File: config.mk
export PLATFORM = ihp-sg13g2
export DESIGN_NAME = video_in_dma_ctrl_flat
export DESIGN_NICKNAME = d
export VERILOG_FILES = /design/src/rtl/video_in_dma_if.sv /design/src/rtl/video_in_dma_ctrl.sv /design/src/flat_wrapper.sv
export SDC_FILE = /design/constraint.sdc
export NUM_CORES = 1
export LEC_CHECK = 0
export CORE_ASPECT_RATIO = 0.6
export CORE_MARGIN = 20
export CORE_UTILIZATION = 50
export DETAILED_ROUTE_END_ITERATION = 10
export DONT_BUFFER_PORTS = 1
export MAX_ROUTING_LAYER = Metal4
export PLACE_DENSITY = 0.61
export SETUP_SLACK_MARGIN = 0.4
export SYNTH_ARGS = -nofsm -noshare
export SYNTH_HDL_FRONTEND = slang
export SYNTH_SLANG_ARGS = --single-unit
export TNS_END_PERCENT = 20
File: constraint.sdc
create_clock -name clk -period 2.8 [get_ports clk]
set_input_delay 0 -clock clk [delete_from_list [all_inputs] [get_ports clk]]
set_output_delay 0 -clock clk [all_outputs]
set_load 0.01 [all_outputs]
File: src/rtl/video_in_dma_if.sv
// ---------------------------------------------------------------------------
// video_in_dma_if
// Bundles the FIFO read side and the memory-bus write side of the video
// input DMA controller.
//   fifo_data  : FIFO head word (first-word-fall-through)
//   fifo_level : words currently stored in the FIFO
//   fifo_full  : FIFO full flag
//   fifo_re    : pop strobe from the controller
//   req        : bus write request
//   addr       : bus byte address
//   wdata      : bus write data
//   ack        : bus accept for the current word
// master = DMA controller, slave = FIFO + memory bus side.
// ---------------------------------------------------------------------------
interface video_in_dma_if #(
  parameter int p_LVL_W = 6
) ();
  logic [31:0]        fifo_data;
  logic [p_LVL_W-1:0] fifo_level;
  logic               fifo_full;
  logic               fifo_re;
  logic               req;
  logic [31:0]        addr;
  logic [31:0]        wdata;
  logic               ack;

  modport master (
    input  fifo_data, fifo_level, fifo_full, ack,
    output fifo_re, req, addr, wdata
  );

  modport slave (
    output fifo_data, fifo_level, fifo_full, ack,
    input  fifo_re, req, addr, wdata
  );
endinterface

File: src/rtl/video_in_dma_ctrl.sv
// ---------------------------------------------------------------------------
// video_in_dma_ctrl
// Write-side controller of the video input path. Drains the packed-pixel
// FIFO in fixed-length bursts of single-word bus writes, alternating whole
// frames between two frame buffers.
// Ports:
//   clk        : clock, rising edge
//   nRST       : asynchronous active-low reset
//   enable     : software run bit
//   base0/1    : frame buffer byte addresses (bits [1:0] ignored)
//   bus        : FIFO + memory bus interface (master modport)
//   busy       : high whenever the FSM is not IDLE
//   frame_done : one-cycle pulse after the last word of a frame
//   done_buf   : index of the last completed buffer
//   ovf        : sticky FIFO overflow flag, cleared while enable=0
// ---------------------------------------------------------------------------
module video_in_dma_ctrl #(
  parameter int p_WIDTH  = 640,
  parameter int p_HEIGHT = 480,
  parameter int p_BURST  = 8,
  parameter int p_LVL_W  = 6
) (
  input  logic                clk,
  input  logic                nRST,
  input  logic                enable,
  input  logic [31:0]         base0,
  input  logic [31:0]         base1,
  video_in_dma_if.master      bus,
  output logic                busy,
  output logic                frame_done,
  output logic                done_buf,
  output logic                ovf
);

  localparam int N_WORDS = p_WIDTH * p_HEIGHT / 4;
  localparam int BC_W    = (p_BURST > 1) ? $clog2(p_BURST) : 1;

  localparam logic [16:0]        LAST_WORD = 17'(N_WORDS - 1);
  localparam logic [BC_W-1:0]    LAST_BEAT = BC_W'(p_BURST - 1);
  localparam logic [p_LVL_W-1:0] BURST_LVL = p_LVL_W'(p_BURST);

  typedef enum logic [1:0] {
    IDLE  = 2'd0,
    WAIT  = 2'd1,
    BURST = 2'd2
  } state_t;

  state_t          state;
  logic [16:0]     wcnt;
  logic [BC_W-1:0] bcnt;
  logic            cur_buf;
  logic            req;
  logic [31:0]     addr;

  logic            last_word;
  logic [16:0]     wcnt_nxt;
  logic            buf_nxt;
  logic            beat;

  // Byte address of word idx inside the selected buffer, wrapping mod 2^32.
  function automatic logic [31:0] word_addr(input logic        buf_sel,
                                            input logic [16:0] idx,
                                            input logic [31:0] b0,
                                            input logic [31:0] b1);
    logic [31:0] base;
    base = (buf_sel ? b1 : b0) & 32'hFFFF_FFFC;
    return base + {13'b0, idx, 2'b00};
  endfunction

  // A beat is one accepted word; acks without a pending request are ignored.
  assign beat      = req & bus.ack;
  assign last_word = (wcnt == LAST_WORD);
  assign wcnt_nxt  = last_word ? 17'd0 : (wcnt + 17'd1);
  assign buf_nxt   = last_word ? ~cur_buf : cur_buf;

  // Pop and write data follow the accepted word combinationally.
  assign bus.req     = req;
  assign bus.addr    = addr;
  assign bus.fifo_re = beat;
  assign bus.wdata   = req ? bus.fifo_data : 32'h0000_0000;

  // Control FSM with all registered outputs and counters.
  always_ff @(posedge clk or negedge nRST) begin
    if (!nRST) begin
      state      <= IDLE;
      wcnt       <= 17'd0;
      bcnt       <= '0;
      cur_buf    <= 1'b0;
      req        <= 1'b0;
      addr       <= 32'h0000_0000;
      busy       <= 1'b0;
      frame_done <= 1'b0;
      done_buf   <= 1'b0;
      ovf        <= 1'b0;
    end else begin
      frame_done <= 1'b0;

      // Overflow does not stall the transfer; software clears it by
      // dropping enable.
      if (!enable) begin
        ovf <= 1'b0;
      end else if (bus.fifo_full) begin
        ovf <= 1'b1;
      end else begin
        ovf <= ovf;
      end

      case (state)
        IDLE: begin
          if (enable) begin
            state   <= WAIT;
            busy    <= 1'b1;
            wcnt    <= 17'd0;
            bcnt    <= '0;
            cur_buf <= 1'b0;
            addr    <= word_addr(1'b0, 17'd0, base0, base1);
          end else begin
            busy <= 1'b0;
            req  <= 1'b0;
            addr <= 32'h0000_0000;
          end
        end

        WAIT: begin
          if (!enable) begin
            state <= IDLE;
            busy  <= 1'b0;
            addr  <= 32'h0000_0000;
          end else begin
            // Re-evaluated every cycle so a base change before the burst
            // starts is picked up.
            addr <= word_addr(cur_buf, wcnt, base0, base1);
            if (bus.fifo_level >= BURST_LVL) begin
              state <= BURST;
              req   <= 1'b1;
            end else begin
              req <= 1'b0;
            end
          end
        end

        BURST: begin
          if (beat) begin
            wcnt    <= wcnt_nxt;
            cur_buf <= buf_nxt;
            addr    <= word_addr(buf_nxt, wcnt_nxt, base0, base1);
            if (last_word) begin
              frame_done <= 1'b1;
              done_buf   <= cur_buf;
            end else begin
              done_buf <= done_buf;
            end
            // enable is only honoured at the burst boundary.
            if (bcnt == LAST_BEAT) begin
              bcnt <= '0;
              req  <= 1'b0;
              if (enable) begin
                state <= WAIT;
              end else begin
                state <= IDLE;
                busy  <= 1'b0;
                addr  <= 32'h0000_0000;
              end
            end else begin
              bcnt <= bcnt + BC_W'(1);
            end
          end else begin
            req <= 1'b1;
          end
        end

        default: begin
          state <= IDLE;
          req   <= 1'b0;
          busy  <= 1'b0;
          bcnt  <= '0;
          addr  <= 32'h0000_0000;
        end
      endcase
    end
  end

endmodule

File: src/flat_wrapper.sv
// flat-port wrapper written by rule: the top's interface ports become plain ports
module video_in_dma_ctrl_flat 
#(
  parameter int p_WIDTH  = 640,
  parameter int p_HEIGHT = 480,
  parameter int p_BURST  = 8,
  parameter int p_LVL_W  = 6
)
  (clk, nRST, enable, base0, base1, busy, frame_done, done_buf, ovf, bus_fifo_data, bus_fifo_level, bus_fifo_full, bus_ack, bus_fifo_re, bus_req, bus_addr, bus_wdata);
  video_in_dma_if #(.p_LVL_W(p_LVL_W)) bus_i ();
  input  logic clk;
  input  logic nRST;
  input  logic enable;
  input  logic [31:0] base0;
  input  logic [31:0] base1;
  output logic busy;
  output logic frame_done;
  output logic done_buf;
  output logic ovf;
  input wire logic [$bits(bus_i.fifo_data)-1:0] bus_fifo_data;
  input wire logic [$bits(bus_i.fifo_level)-1:0] bus_fifo_level;
  input wire logic [$bits(bus_i.fifo_full)-1:0] bus_fifo_full;
  input wire logic [$bits(bus_i.ack)-1:0] bus_ack;
  output wire logic [$bits(bus_i.fifo_re)-1:0] bus_fifo_re;
  output wire logic [$bits(bus_i.req)-1:0] bus_req;
  output wire logic [$bits(bus_i.addr)-1:0] bus_addr;
  output wire logic [$bits(bus_i.wdata)-1:0] bus_wdata;
  assign bus_i.fifo_data = bus_fifo_data;
  assign bus_i.fifo_level = bus_fifo_level;
  assign bus_i.fifo_full = bus_fifo_full;
  assign bus_i.ack = bus_ack;
  assign bus_fifo_re = bus_i.fifo_re;
  assign bus_req = bus_i.req;
  assign bus_addr = bus_i.addr;
  assign bus_wdata = bus_i.wdata;
  video_in_dma_ctrl #(.p_WIDTH(p_WIDTH), .p_HEIGHT(p_HEIGHT), .p_BURST(p_BURST), .p_LVL_W(p_LVL_W)) u_core (.clk(clk), .nRST(nRST), .enable(enable), .base0(base0), .base1(base1), .bus(bus_i), .busy(busy), .frame_done(frame_done), .done_buf(done_buf), .ovf(ovf));
endmodule
# --- Word-level counts from Yosys, hierarchy flattened ---
# Index checks and enable logic that the tools add are counted.
word_totals:
  wordCells: 82
  in_bits: 107
  out_inout_bits: 70
  ff_bits: 60
op_classes:
  eq_ne: 12
  bitwise: 3
  reduce_logical: 8
  add_sub_neg: 4
  n_mux: 44
  magnitude_cmp: 1
ops:
  columns: ["op", "count"]
  rows:
  - ["$mux 32", 8]
  - ["$pmux 32 s3", 1]
  - ["$add 32x19->32", 2]
  - ["$mux 17", 3]
  - ["$pmux 17 s2", 1]
  - ["$mux 1", 18]
  - ["$add 17x1->17 const B", 1]
  - ["$eq 17x17->1 const B", 1]
  - ["$reduce_and 3->1", 4]
  - ["$mux 2", 5]
  - ["$mux 3", 3]
  - ["$pmux 3 s3", 1]
  - ["$ne 2x2->1 const B", 4]
  - ["$ge 6x4->1 const B", 1]
  - ["$ne 3x2->1 const B", 2]
  - ["$pmux 1 s3", 2]
  - ["$pmux 2 s3", 1]
  - ["$ne 2x1->1 const B", 2]
  - ["$reduce_and 4->1", 1]
  - ["$add 3x1->3 const B", 1]
  - ["$eq 3x3->1 const B", 1]
  - ["$eq 2x1->1 const B", 1]
  - ["$eq 2x2->1 const B", 1]
  - ["$logic_not 2->1", 1]
  - ["5 further kinds", 6]

# --- Logic depth before layout (Yosys ltp) ---
# Gate-level depths: netlist (run 1).
logic_depth:
  word_depth: 8
  mapped_depth: 19
  ltp_nobuf: 13

# --- Least setup slack after synthesis (run 1) ---
# OpenSTA, ideal clock, no wires.
synth_timing:
  path_type: "register to register"
  startpoint: "register u_core.wcnt[1]"
  endpoint: "register u_core.addr[27] (netlist: u_core.bus.addr[27])"
  stages_incl_launch_ff: 19
  t_arrival_ps: 2397
  synth_period_minus_slack_ps: 2527
  path_slack_ps: 273
  setup_time_ps: 130
  t_required_ps: 2670
  n_path_buf: 5
  cell_sequence: "dfrbpq_1 buf_8 nand4_1 buf_4 nor3_2 buf_8 buf_16 and3_2 xnor2_1 xor2_1 nand4_1 nor4_2 a21oi_1 a221oi_1 buf_8 and4_1 xor2_1 a221oi_1 a22oi_1"
synth_via:
  elab_chain_len: 8
  word_cells_on_any_way: 12
  cone_classes: "add/sub (3); eq/ne (1); mux (8)"
synth_rtl:
  columns: ["item", "line_no", "source"]
  rows:
  - ["start, declared", "video_in_dma_ctrl.sv:49", "logic [16:0] wcnt;"]
  - ["start signal, assigned", "video_in_dma_ctrl.sv:144", "wcnt <= wcnt_nxt;"]
  - ["parallel branches: the longest is 7 deep, another holds $add 32x19->32", null, null]
  - ["$pmux 32 s3 (*)", "video_in_dma_ctrl.sv:108", "case (state)"]
  - ["end signal, assigned", "video_in_dma_ctrl.sv:116", "addr <= word_addr(1'b0, 17'd0, base0, base1);"]
  - ["end signal, assigned", "video_in_dma_ctrl.sv:132", "addr <= word_addr(cur_buf, wcnt, base0, base1);"]
  - ["end signal, assigned", "video_in_dma_ctrl.sv:146", "addr <= word_addr(buf_nxt, wcnt_nxt, base0, base1);"]
  - ["end, declared", "video_in_dma_ctrl.sv:53", "logic [31:0] addr;"]
# Mark *: on every way between the ends. The select of a mux whose other input is x is not followed.
# A chain may end at the register's enable or synchronous reset.

# --- Worst setup path in the final report (run 1) ---
layout_timing:
  startpoint: "register u_core.wcnt[11]"
  endpoint: "register u_core.addr[29] (netlist: u_core.bus.addr[29])"
# Same word-level chain as after synthesis.

==> results of run 1 <==
[logic make-up after synthesis]
group | share of synthesized area (%)
xor gates and xnor gates | 9.76
muxes | 7.18
other | 0.0574
DFF | 22.5
and+or+nand+nor | 32.0
buffers and inverters | 9.55
AOI/OAI and AO/OA | 19.0
[routing by layer]
metal   wire length, µm  vias up
Metal1                -     3866
Metal2            18200     3928
Metal3            18700      467
Metal4             2290        0
Metal5                0        -
[cell usage in the layout, fill, tap and decap left out, drive strengths merged, types with 14 or more instances in the layout]
cell / Yosys / layout
mux2: 50 / 50
inv: 44 / 50
nand4: 18 / 18
xnor2: 65 / 65
a22oi: 50 / 50
a21oi: 55 / 55
nor4: 19 / 19
buf: 97 / 201
dfrbpq: 58 / 58
o21ai: 76 / 76
and4: 24 / 24
nor2: 70 / 70
or2: 14 / 14
nand3: 44 / 44
a21o: 17 / 17
dlygate4sd3: 0 / 40
xor2: 20 / 20
nand2b: 18 / 18
nand2: 102 / 102
nor3: 32 / 32
a221oi: 31 / 31
and2: 54 / 54
[worst paths after layout]
path | to | slack [ps] | cells past startpoint
worst max-delay path | u_core.bus.addr[29] | -30 | 16
worst min register to register | u_core.bus.req | 300 | 2
worst max register to register | u_core.bus.addr[29] | -30 | 16
max in group asynchronous | u_core.bus.req | 1500 | 5
min in group asynchronous | u_core.bus.addr[31] | 610 | 3
worst min-delay path | u_core.bus.addr[27] | 30 | 4
[what timing repair did]
item                                   CTS  global route
cloned                                   0             0
pin swaps                               19            34
setup buffers                           17            11
setup endpoints to repair               26            25
hold buffers                            40             0
endpoints found under the hold margin   90             0
gates resized for setup                  7            25
[cell type report]
class | instances | area [µm²] | share of cell area [%]
clock buffers | 17 | 749 | 5.10
inverters | 44 | 240 | 1.63
tie cells | 2 | 14.5 | 0.0988
flip-flops and latches | 58 | 2850 | 19.4
clock inverters | 6 | 32.7 | 0.222
multi-input cells | 802 | 8660 | 58.9
repair buffers | 224 | 2150 | 14.6
[where the power goes]
part           internal (mW)  switching [mW]  total, mW
Clock                  0.860           0.361       1.22
Combinational          0.438           0.658       1.10
Sequential              1.45           0.160       1.61
[worst register-to-register path: cells and delay by family, from the launching register on]
kind	cells	stage delay, ps
DFF	1	210
AOI/OAI and AO/OA	5	840
buffers and inverters	3	390
muxes	1	180
and+or+nand+nor	7	1090
[registers in the layout, summed over array words and instances, names as in the netlist]
register,cells
u_core.ovf,1
u_core.busy,1
u_core.frame_done,1
u_core.state,2
u_core.bus.addr,30
u_core.cur_buf,1
u_core.wcnt,17
u_core.bcnt,3
u_core.bus.req,1
u_core.done_buf,1
[metrics by stage]
stage | power [mW] | cells | area (µm²) | TNS (ps) | hold WS, ps
final | 3.93 | 1153 | 14700 | -72.8 | 28.4
after global placement | 2.59 | 1052 | 12800 | -2270 | 88.9
after CTS | 3.93 | 1132 | 14500 | 0 | 0.304
after floorplan | 2.33 | 1003 | 12700 | 0 | 70.7
after global routing | 4.11 | 1153 | 14700 | -1460 | 31.9
after detailed placement | 2.63 | 1052 | 12800 | -3670 | 86.0
==> metrics.md, run 1 <==
| Metric | Value |
|---|---|
| Crit path time final | `2830 ps` |
| Hold Vio Cnt, Final | `0` |
| Post-route setup slack | `-30.0 ps` |
| Worst-Skew Late Latency | `290 ps` |
| Worst r2r src | `u_core.wcnt[11]` |
| Most frequent cell after synthesis | `nand2_1` |
| Total grt overflow | `0` |
| Most Crowded Layer GR | `Metal2` |
| Nets@finish | `1,256` |
| Hold_sp | `base1[26]` |
| Number of global-route vias before repair | `7,976` |
| Metal3 Use GR | `21.4%` |
| Maximum root-to-sink buffer count | `2` |
| IO Pins | `177` |
| Largest area contributor in the netlist | `dfrbpq_1` |
| Final HPWL from detailed placement | `30,400 µm` |
| YS warnings | `1` |
| Ys flop type | `dfrbpq_1` |
| Slew Viols, Final | `0` |
| Startpoint types | `flop` |
| Iteration-0 DRC Markers | `604` |
| Filler cells | `1,304` |
| CP bufs+invs | `3` |
| Routed wire length | `39,200 µm` |
| Status | `complete, but fails checks` |
| Layout cell share with drive strength beyond 1 | `7.29%` |
| Synth Register Bits | `58` |
| CP delay by family, top | `simple AND/OR/NAND/NOR gates` |
| Most used cell along the critical path | `a221oi_1` |
| Leakage power | `673 nW` |
| Gate Count Post-Synth | `1,002` |
| Distinct cells, synth | `36` |
| Post-Syn Area | `0.0126 mm²` |
| CTS sink cnt | `58` |
| CTS tree | `done` |
| Clk_skew | `7.86 ps` |
| Crit path kind | `flop to flop` |
| CTS H-Tree Depth | `4` |
| CP Capture Type | `flop` |
| Port Buffers | `0` |
| Worst Path Arrival | `2990 ps` |
| Maxcap violations | `0` |
| Max-fanout violation count | `1` |
| Synth top cells by count | `nand2_1 (101), o21ai_1 (76), nor2_1 (68)` |
| Worst hold path class | `input pin to flop` |
| Row Count | `31` |
| Initial core utilization | `52.6%` |
| Clk slew on worst S/H paths | `30 ps` |
| Unrepaired setup endpoints after global routing | `true` |
| Failing checks | `fanout limit, setup timing` |
| Worst-Margin Slew | `532 ps` |
| Vias per cell | `7.16` |
| First-pass DRT Iterations | `4` |
| GRT Total Usage | `17.5%` |
| Routed vias | `8,261` |
| Slew headroom | `78.8%` |
| Diode count | `0` |
| Crit path largest cell delay | `280 ps` |
| Largest net degree at the start of global routing | `59` |
| Tap cells | `0` |
| Final setup viols | `4` |
| Die width | `245 µm` |
| GPL Wtd Cong | `0.779` |
| Max FO, Critical Path | `5` |
| Post-Place Setup Slack | `-293 ps` |
| DRC violations left | `0` |
| CP startpoint | `u_core.wcnt[11]` |
| First-pass GRT wire length | `58,000 µm` |
| Layout Utilization | `61.2%` |
| Initial antenna violation count | `0` |
| Slowest cell on the critical path | `or4_1` |
| Pwr Density | `267 mW/mm²` |
| Final worst path period share | `101%` |
| Core Region | `0.0240 mm²` |
| Synthesized area per cell | `12.6 µm²` |
| WL per Instance | `34.0 µm` |
| Worst path required time | `2960 ps` |
| Die height | `163 µm` |
| Post-synthesis sequential area ratio | `22.5%` |
| Max Freq | `0.353 GHz` |
| ANT nets after route | `0` |
| Metal2 usage in global routing | `29.3%` |
| Peak supply drop | `3290 µV` |
| Full die area | `0.0400 mm²` |
| Leading post-synthesis cells by cell area | `dfrbpq_1 (22%), xnor2_1 (7.5%), mux2_1 (7.2%)` |
| Clock root buffer | `buf_8` |
| Synth top area share | `22.5%` |
| Metal4 Use GR | `0.696%` |
| P&R area growth vs syn | `16.3%` |
| CP Cell Sequence | `nand3b_1, or4_1, buf_1, nor3_2, nor2_2, buf_2, mux2_2, o21ai_1, a221oi_1, nor3_1, a221oi_1, buf_2, nand3_1, and2_1, a221oi_1, a21oi_1` |
| Number of buffers created by CTS | `17` |
Note: power is estimated with default switching activity, not from simulation.
==> run 2, diff against run 1 <==
SETUP_SLACK_MARGIN = 0.1   (was 0.4)
==> metrics.md, run 2 (synthesis results as in run 1) <==
| Metric | Value |
|---|---|
| Status | `complete, but fails checks` |
| Failing checks | `fanout limit, setup timing` |
| Setup TNS | `-10.2 ps (+62.6 ps)` |
| Hold depth | `5 (+1)` |
| Cells on worst reg2reg path | `18 (+2)` |
| Largest net degree at the start of global routing | `59 (unchanged)` |
| Clk pwr share | `31.0% (about the same)` |
| Die height | `163 µm (unchanged)` |
| Leakage power | `662 nW (-1.5%)` |
| Worst path required time | `2970 ps (about the same)` |
| CTS tree | `done` |
| Maximum root-to-sink buffer count | `2 (unchanged)` |
| Clock root buffer | `buf_8` |
| Seq pwr share | `40.7% (-0.3 points)` |
| Row Count | `31 (unchanged)` |
| Post-route setup slack | `-10.2 ps (+19.8 ps)` |
| Routed wire length | `38,700 µm (-1.1%)` |
| Hold Vio Cnt, Final | `0 (unchanged)` |
| WL per Instance | `32.9 µm (-3.1%)` |
| Slew Viols, Final | `0 (unchanged)` |
| Worst-Skew Late Latency | `290 ps (about the same)` |
| Crit path time final | `2810 ps (-19.8 ps)` |
| Maxcap violations | `0 (unchanged)` |
| Max FO, Critical Path | `7 (+2)` |
| Nets@finish | `1,279 (+1.8%)` |
| Pwr Density | `264 mW/mm² (-1.3%)` |
| Commonest non-fill, non-tap cells in the layout | `buf_1 (167), nand2_1 (100), o21ai_1 (76)` |
| Worst r2r src | `u_core.wcnt[0]` |
| Final HPWL from detailed placement | `30,100 µm (-1.2%)` |
| Max reg flops | `30 (unchanged)` |
| Most common library cell in the layout ignoring fill and taps | `buf_1` |
| Initial antenna violation count | `0 (unchanged)` |
| Internal | `2.77 mW (+0.68%)` |
| Port Buffers | `0 (unchanged)` |
| Iteration-0 DRC Markers | `598 (-0.99%)` |
| Post-Place Setup Slack | `-12.8 ps (+280 ps)` |
| Routed vias | `8,158 (-1.2%)` |
| Worst-Margin Slew | `494 ps (-37.8 ps)` |
| Worst hold path class | `input pin to flop` |
| Placed insts | `1,089 (+3.5%)` |
| Filler cells | `1,268 (-2.8%)` |
| R2R setup slack | `-10 ps (+20 ps)` |
| Core Region | `0.0240 mm² (unchanged)` |
| Cell area after layout | `0.0150 mm² (+2.1%)` |
| CP Capture Type | `flop` |
| GRT Total Usage | `17.3% (-0.21 points)` |
| First-pass GRT wire length | `57,000 µm (-1.7%)` |
| Switching share of power | `30.0% (about the same)` |
| Layout cell share with drive strength beyond 1 | `7.91% (+0.62 points)` |
| Tap cells | `0 (unchanged)` |
| CTS H-Tree Depth | `4 (unchanged)` |
| P&R area growth vs syn | `18.7%` |
| Max Freq | `0.356 GHz (+0.70%)` |
| ANT nets after route | `0 (unchanged)` |
| Largest register by flop count | `u_core.bus.addr` |
| Vias per cell | `6.94 (-3.2%)` |
| Die width | `245 µm (unchanged)` |
| Number of global-route vias before repair | `8,087 (+1.4%)` |
| Full die area | `0.0400 mm² (unchanged)` |
| Crit path kind | `flop to flop` |
| Max-fanout violation count | `1 (unchanged)` |
| Slew headroom | `80.3% (+1.5 points)` |
| Number of buffers created by CTS | `17 (unchanged)` |
| Final worst path period share | `100% (-0.71 points)` |
| CTS sink cnt | `58 (unchanged)` |
| Finished Layout Cells | `1,176 (+2.0%)` |
| NetSw | `1.19 mW (+0.82%)` |
| Placed cell area | `0.0132 mm² (+2.7%)` |
| Combinational power share | `28.3% (+0.4 points)` |
| Total grt overflow | `0 (unchanged)` |
| Clk slew on worst S/H paths | `30 ps (about the same)` |
| Hold Path Sink | `u_core.bus.addr[21]` |
| Biggest regs | `u_core.bus.addr x30, u_core.wcnt x17, u_core.bcnt x3` |
| R2R Path End | `u_core.bus.addr[27]` |
| Peak supply drop | `6480 µV (+97%)` |
| Diode count | `0 (unchanged)` |
| Final setup viols | `1 (-3)` |
| GPL Wtd Cong | `0.778 (-0.14%)` |
| Unrepaired setup endpoints after global routing | `true` |
| Clk_skew | `8.01 ps (+0.157 ps)` |
| Startpoint types | `flop` |
| DRC violations left | `0 (unchanged)` |
| First-pass DRT Iterations | `5 (+1)` |
| Initial core utilization | `52.6% (unchanged)` |
| Worst Path Arrival | `2980 ps (about the same)` |
| Layout Utilization | `62.5% (+1.3 points)` |
| Hold_sp | `base1[20]` |
| IO Pins | `177 (unchanged)` |
[run 2: cell count changes in the layout (fill, tap and decap cells not counted), moves of 3 or more]
cell    previous run  this run
buf_1            146       167
buf_8              6         9
nor4_1            14        10
nor4_2             5         9
[run 2: through the flow]
stage	power (mW)	hold slack, ps
final	3.96	19.4
after global routing	4.14	29.3
after CTS	3.93	2.04
after detailed placement	2.64	83.8
after global placement	2.61	87.1
after floorplan	2.33	70.7
[run 2: how the worst max path moves through the flow]
| stage | from | end | slack, ps | depth (start not counted) |
|---|---|---|---|---|
| 2_1_floorplan | u_core.wcnt[1] | u_core.bus.addr[27] | 270 | 18 |
| 3_3_place_gp | u_core.wcnt[0] | u_core.bus.addr[27] | 30 | 17 |
| 3_5_place_dp | u_core.wcnt[1] | u_core.bus.addr[27] | -10 | 18 |
| 4_1_cts | u_core.wcnt[0] | u_core.bus.addr[28] | 100 | 18 |
| 5_1_grt | u_core.wcnt[0] | u_core.bus.addr[27] | -140 | 18 |
| 6_report | u_core.wcnt[0] | u_core.bus.addr[27] | -10 | 18 |
[run 2: critical path, cell delays in order, from the launching register on]
cell and delay [ps]:
dfrbpq_1 180, nand4_1 180, buf_4 130, nor3_2 120, buf_2 130, buf_8 80, and3_2 150, xnor2_1 120
xor2_1 160, nand4_1 150, nor4_2 200, a21oi_2 110, a221oi_1 210, buf_8 140, buf_16 70, and4_1 150
xor2_1 90, a221oi_1 190, a22oi_1 100
[run 2: layout make-up]
class                      count  area [µm²]  share of cell area (%)
timing repair buffer         247        2400                    16.0
tie                            2        14.5                  0.0967
multi-input combinational    802        8730                    58.2
sequential                    58        2840                    18.9
inverter                      44         240                    1.60
clock buffer                  17         749                    4.99
clock inverter                 6        32.7                   0.218
[run 2: what timing repair did]
action                                  in CTS  in global routing
endpoints found under the setup margin      17                 23
hold buffers                                37                  1
gates cloned                                 0                  0
gates resized for setup                      9                 28
pin swaps                                   12                 45
setup buffers                                6                 10
hold endpoints to repair                    90                  1
[run 2: power groups by stage]
| stage | Combinational [mW] | Clock, mW | Sequential (mW) |
|---|---|---|---|
| floorplan | 0.765 | 0 | 1.56 |
| global placement | 0.983 | 0 | 1.63 |
| detailed placement | 1.01 | 0 | 1.63 |
| CTS | 1.07 | 1.24 | 1.63 |
| global route | 1.23 | 1.27 | 1.64 |
| finish | 1.12 | 1.23 | 1.61 |
[run 2: metal layers]
layer | vias to the layer above | share of wire [%] | wire (µm) | GRT usage [%]
Metal4 | 0 | 5.5 | 2150 | 0.640
Metal2 | 3879 | 46 | 17700 | 28.4
Metal3 | 364 | 49 | 18900 | 21.5
Metal1 | 3915 | - | - | -
Metal5 | - | 0 | 0 | -
==> run 3, diff against run 2 <==
ABC_AREA = 1   (was unset)
PLACE_DENSITY = 0.71   (was 0.61)
==> metrics.md, run 3 <==
| Metric | Value |
|---|---|
| Final worst path period share | `124% (+24 points)` |
| Leading post-synthesis cells by cell area | `dfrbpq_1 (28%), nand2_1 (13%), inv_1 (8.3%)` |
| Layout cell share with drive strength beyond 1 | `6.60% (-1.3 points)` |
| Slew Viols, Final | `0 (unchanged)` |
| Synthesized area per cell | `10.9 µm² (-14%)` |
| ANT nets after route | `0 (unchanged)` |
| Clock root buffer | `buf_8` |
| Peak supply drop | `5770 µV (-11%)` |
| Largest area contributor in the netlist | `dfrbpq_1` |
| Mux cell area share after synthesis | `0% (-7.2 points)` |
| Row Count | `28 (-9.7%)` |
| Post-synthesis simple-gate area fraction | `37.8% (+5.7 points)` |
| Max Freq | `0.287 GHz (-19%)` |
| Finished Layout Cells | `1,242 (+5.6%)` |
| Largest family of logic cells by synthesized area | `simple AND/OR/NAND/NOR gates` |
| Crit path time final | `3480 ps (+670 ps)` |
| Initial antenna violation count | `0 (unchanged)` |
| Post-Syn Area | `0.0102 mm² (-19%)` |
| Worst-Margin Slew | `360 ps (-134 ps)` |
| CP Capture Type | `flop` |
| Post-route setup slack | `-680 ps (-670 ps)` |
| Largest net degree at the start of global routing | `59 (unchanged)` |
| Max-fanout violation count | `1 (unchanged)` |
| Diode count | `0 (unchanged)` |
| Largest register by flop count | `u_core.bus.addr` |
| Final HPWL from detailed placement | `22,400 µm (-25%)` |
| Placed insts | `1,085 (-0.37%)` |
| Number of global-route vias before repair | `7,014 (-13%)` |
| CTS sink cnt | `58 (unchanged)` |
| Die width | `225 µm (-8.3%)` |
| Synth Register Bits | `58 (unchanged)` |
| Layout Utilization | `68.6% (+6.2 points)` |
| Most frequent cell after synthesis | `nand2_1` |
| Port Buffers | `0 (unchanged)` |
| Hold Vio Cnt, Final | `0 (unchanged)` |
| Post-synthesis sequential area ratio | `27.7% (+5.3 points)` |
| Worst hold path class | `input pin to flop` |
| Distinct cells, synth | `35 (-2.8%)` |
| Vias per cell | `5.88 (-15%)` |
| YS warnings | `1 (unchanged)` |
| First-pass GRT wire length | `45,500 µm (-20%)` |
| Initial core utilization | `52.5% (-0.12 points)` |
| Worst-Skew Late Latency | `300 ps (about the same)` |
| Total power | `5.00 mW (+26%)` |
| Maximum root-to-sink buffer count | `2 (unchanged)` |
| Clk slew on worst S/H paths | `30 ps (about the same)` |
| Number of buffers created by CTS | `17 (unchanged)` |
| Unrepaired setup endpoints after global routing | `true` |
| CTS tree | `done` |
| GRT Total Usage | `16.3% (-1.1 points)` |
| Core Region | `0.0195 mm² (-19%)` |
| Clk_skew | `7.67 ps (-0.339 ps)` |
| Slew headroom | `85.6% (+5.3 points)` |
| Routed wire length | `31,000 µm (-20%)` |
| Iteration-0 DRC Markers | `427 (-29%)` |
| Routed vias | `7,305 (-10%)` |
| Synth top area share | `27.7% (+5.3 points)` |
| Compound-Gate Fraction of Synth Area | `20.1% (+1.1 points)` |
| Maxcap violations | `0 (unchanged)` |
| Nets@finish | `1,345 (+5.2%)` |
| Worst path required time | `2960 ps (about the same)` |
| WL per Instance | `24.9 µm (-24%)` |
| Full die area | `0.0339 mm² (-15%)` |
| Biggest regs | `u_core.bus.addr x30, u_core.wcnt x17, u_core.bcnt x3` |
| XOR/XNOR Fraction of Synth Area | `1.98% (-7.8 points)` |
| Leakage power | `464 nW (-30%)` |
| Most used cell along the critical path | `buf_1` |
| Crit path largest cell delay | `210 ps (about the same)` |
| GPL Wtd Cong | `0.680 (-13%)` |
| Status | `complete, but fails checks` |
| Max reg flops | `30 (unchanged)` |
| Crit path kind | `flop to flop` |
| Pwr Density | `373 mW/mm² (+42%)` |
| Final setup viols | `21 (+20)` |
| P&R area growth vs syn | `30.7%` |
| Startpoint types | `flop` |
| Commonest non-fill, non-tap cells in the layout | `buf_1 (268), nand2_1 (181), inv_1 (160)` |
| Gate Count Post-Synth | `942 (-6.0%)` |
| Die height | `151 µm (-7.5%)` |
| IO Pins | `177 (unchanged)` |
| Failing checks | `fanout limit, setup timing` |
| DRC violations left | `0 (unchanged)` |
| Most common library cell in the layout ignoring fill and taps | `buf_1` |
| Filler cells | `1,030 (-19%)` |
| Slowest cell on the critical path | `nand4_1` |
| Synth top cells by count | `nand2_1 (187), inv_1 (156), o21ai_1 (88)` |
| Total grt overflow | `0 (unchanged)` |
| First-pass DRT Iterations | `5 (unchanged)` |
| Worst Path Arrival | `3640 ps (+660 ps)` |
| Ys flop type | `dfrbpq_1` |
| CTS H-Tree Depth | `4 (unchanged)` |
| Worst hold margin | `18.0 ps (-1.37 ps)` |
| Tap cells | `0 (unchanged)` |
| Max FO, Critical Path | `5 (-2)` |
[run 3: worst max-delay path: cells and delay by family, from the launching register on]
family | cells | cell delay [ps]
compound gates | 3 | 240
buf+inv | 14 | 1100
flops | 1 | 190
simple gates | 19 | 1800
[run 3: area by class of cell]
class	instances	area [µm²]	area share [%]
Clock buffer	17	749	5.60
Clock inverter	6	32.7	0.244
Inverter	159	878	6.56
Multi-Input combinational cell	682	6160	46.0
Sequential cell	58	2850	21.3
Tie cell	2	14.5	0.108
Timing Repair Buffer	318	2700	20.2
[run 3: metrics by stage]
step	area [µm²]	setup TNS [ps]	worst slack, ps
global route	13400	-16200	-879
detailed placement	11200	-4550	-373
global placement	11200	-1360	-169
finish	13400	-10690	-680
CTS	13200	-4040	-261
floorplan	10300	-1410	-176
[run 3: layer usage]
| metal | up-vias | wire (µm) | track usage [%] |
|---|---|---|---|
| Metal2 | 3317 | 15000 | 27.5 |
| Metal4 | 0 | 1820 | 0.662 |
| Metal3 | 309 | 14200 | 19.5 |
| Metal1 | 3679 | - | - |
| Metal5 | - | 0 | - |
[run 3: cell families (layout without fill, tap and decap cells)]
logic type / count (synthesis) / in the layout
xor gates and xnor gates: 14 / 14
and+or+nand+nor: 463 / 463
buffers and inverters: 201 / 500
other: 1 / 2
DFF: 58 / 58
AOI/OAI and AO/OA: 205 / 205
[run 3: path summary, 6_finish.rpt]
check / slack (ps) / depth (start not counted) / endpoint / from
worst max-delay path: -680 / 36 / u_core.bus.addr[12] / u_core.wcnt[1]
max in group asynchronous: 1630 / 5 / u_core.wcnt[0] / nRST
worst min-delay path: 20 / 4 / u_core.bus.addr[26] / base0[26]
min in group asynchronous: 550 / 3 / u_core.bus.addr[15] / nRST
worst max register to register: -680 / 36 / u_core.bus.addr[12] / u_core.wcnt[1]
worst min register to register: 320 / 2 / u_core.bcnt[1] / u_core.bcnt[1]
[run 3: timing repair]
item                       CTS  global route
hold buffers                38             0
setup buffers               75            11
setup endpoints to repair   18            22
hold endpoints to repair    90             0
pin swaps                    8             8
gates resized for setup     13             7
[run 3: power by group]
part	total [mW]	switching, mW	internal (mW)
Combinational	1.99	1.21	0.779
Clock	1.21	0.353	0.860
Sequential	1.80	0.201	1.60
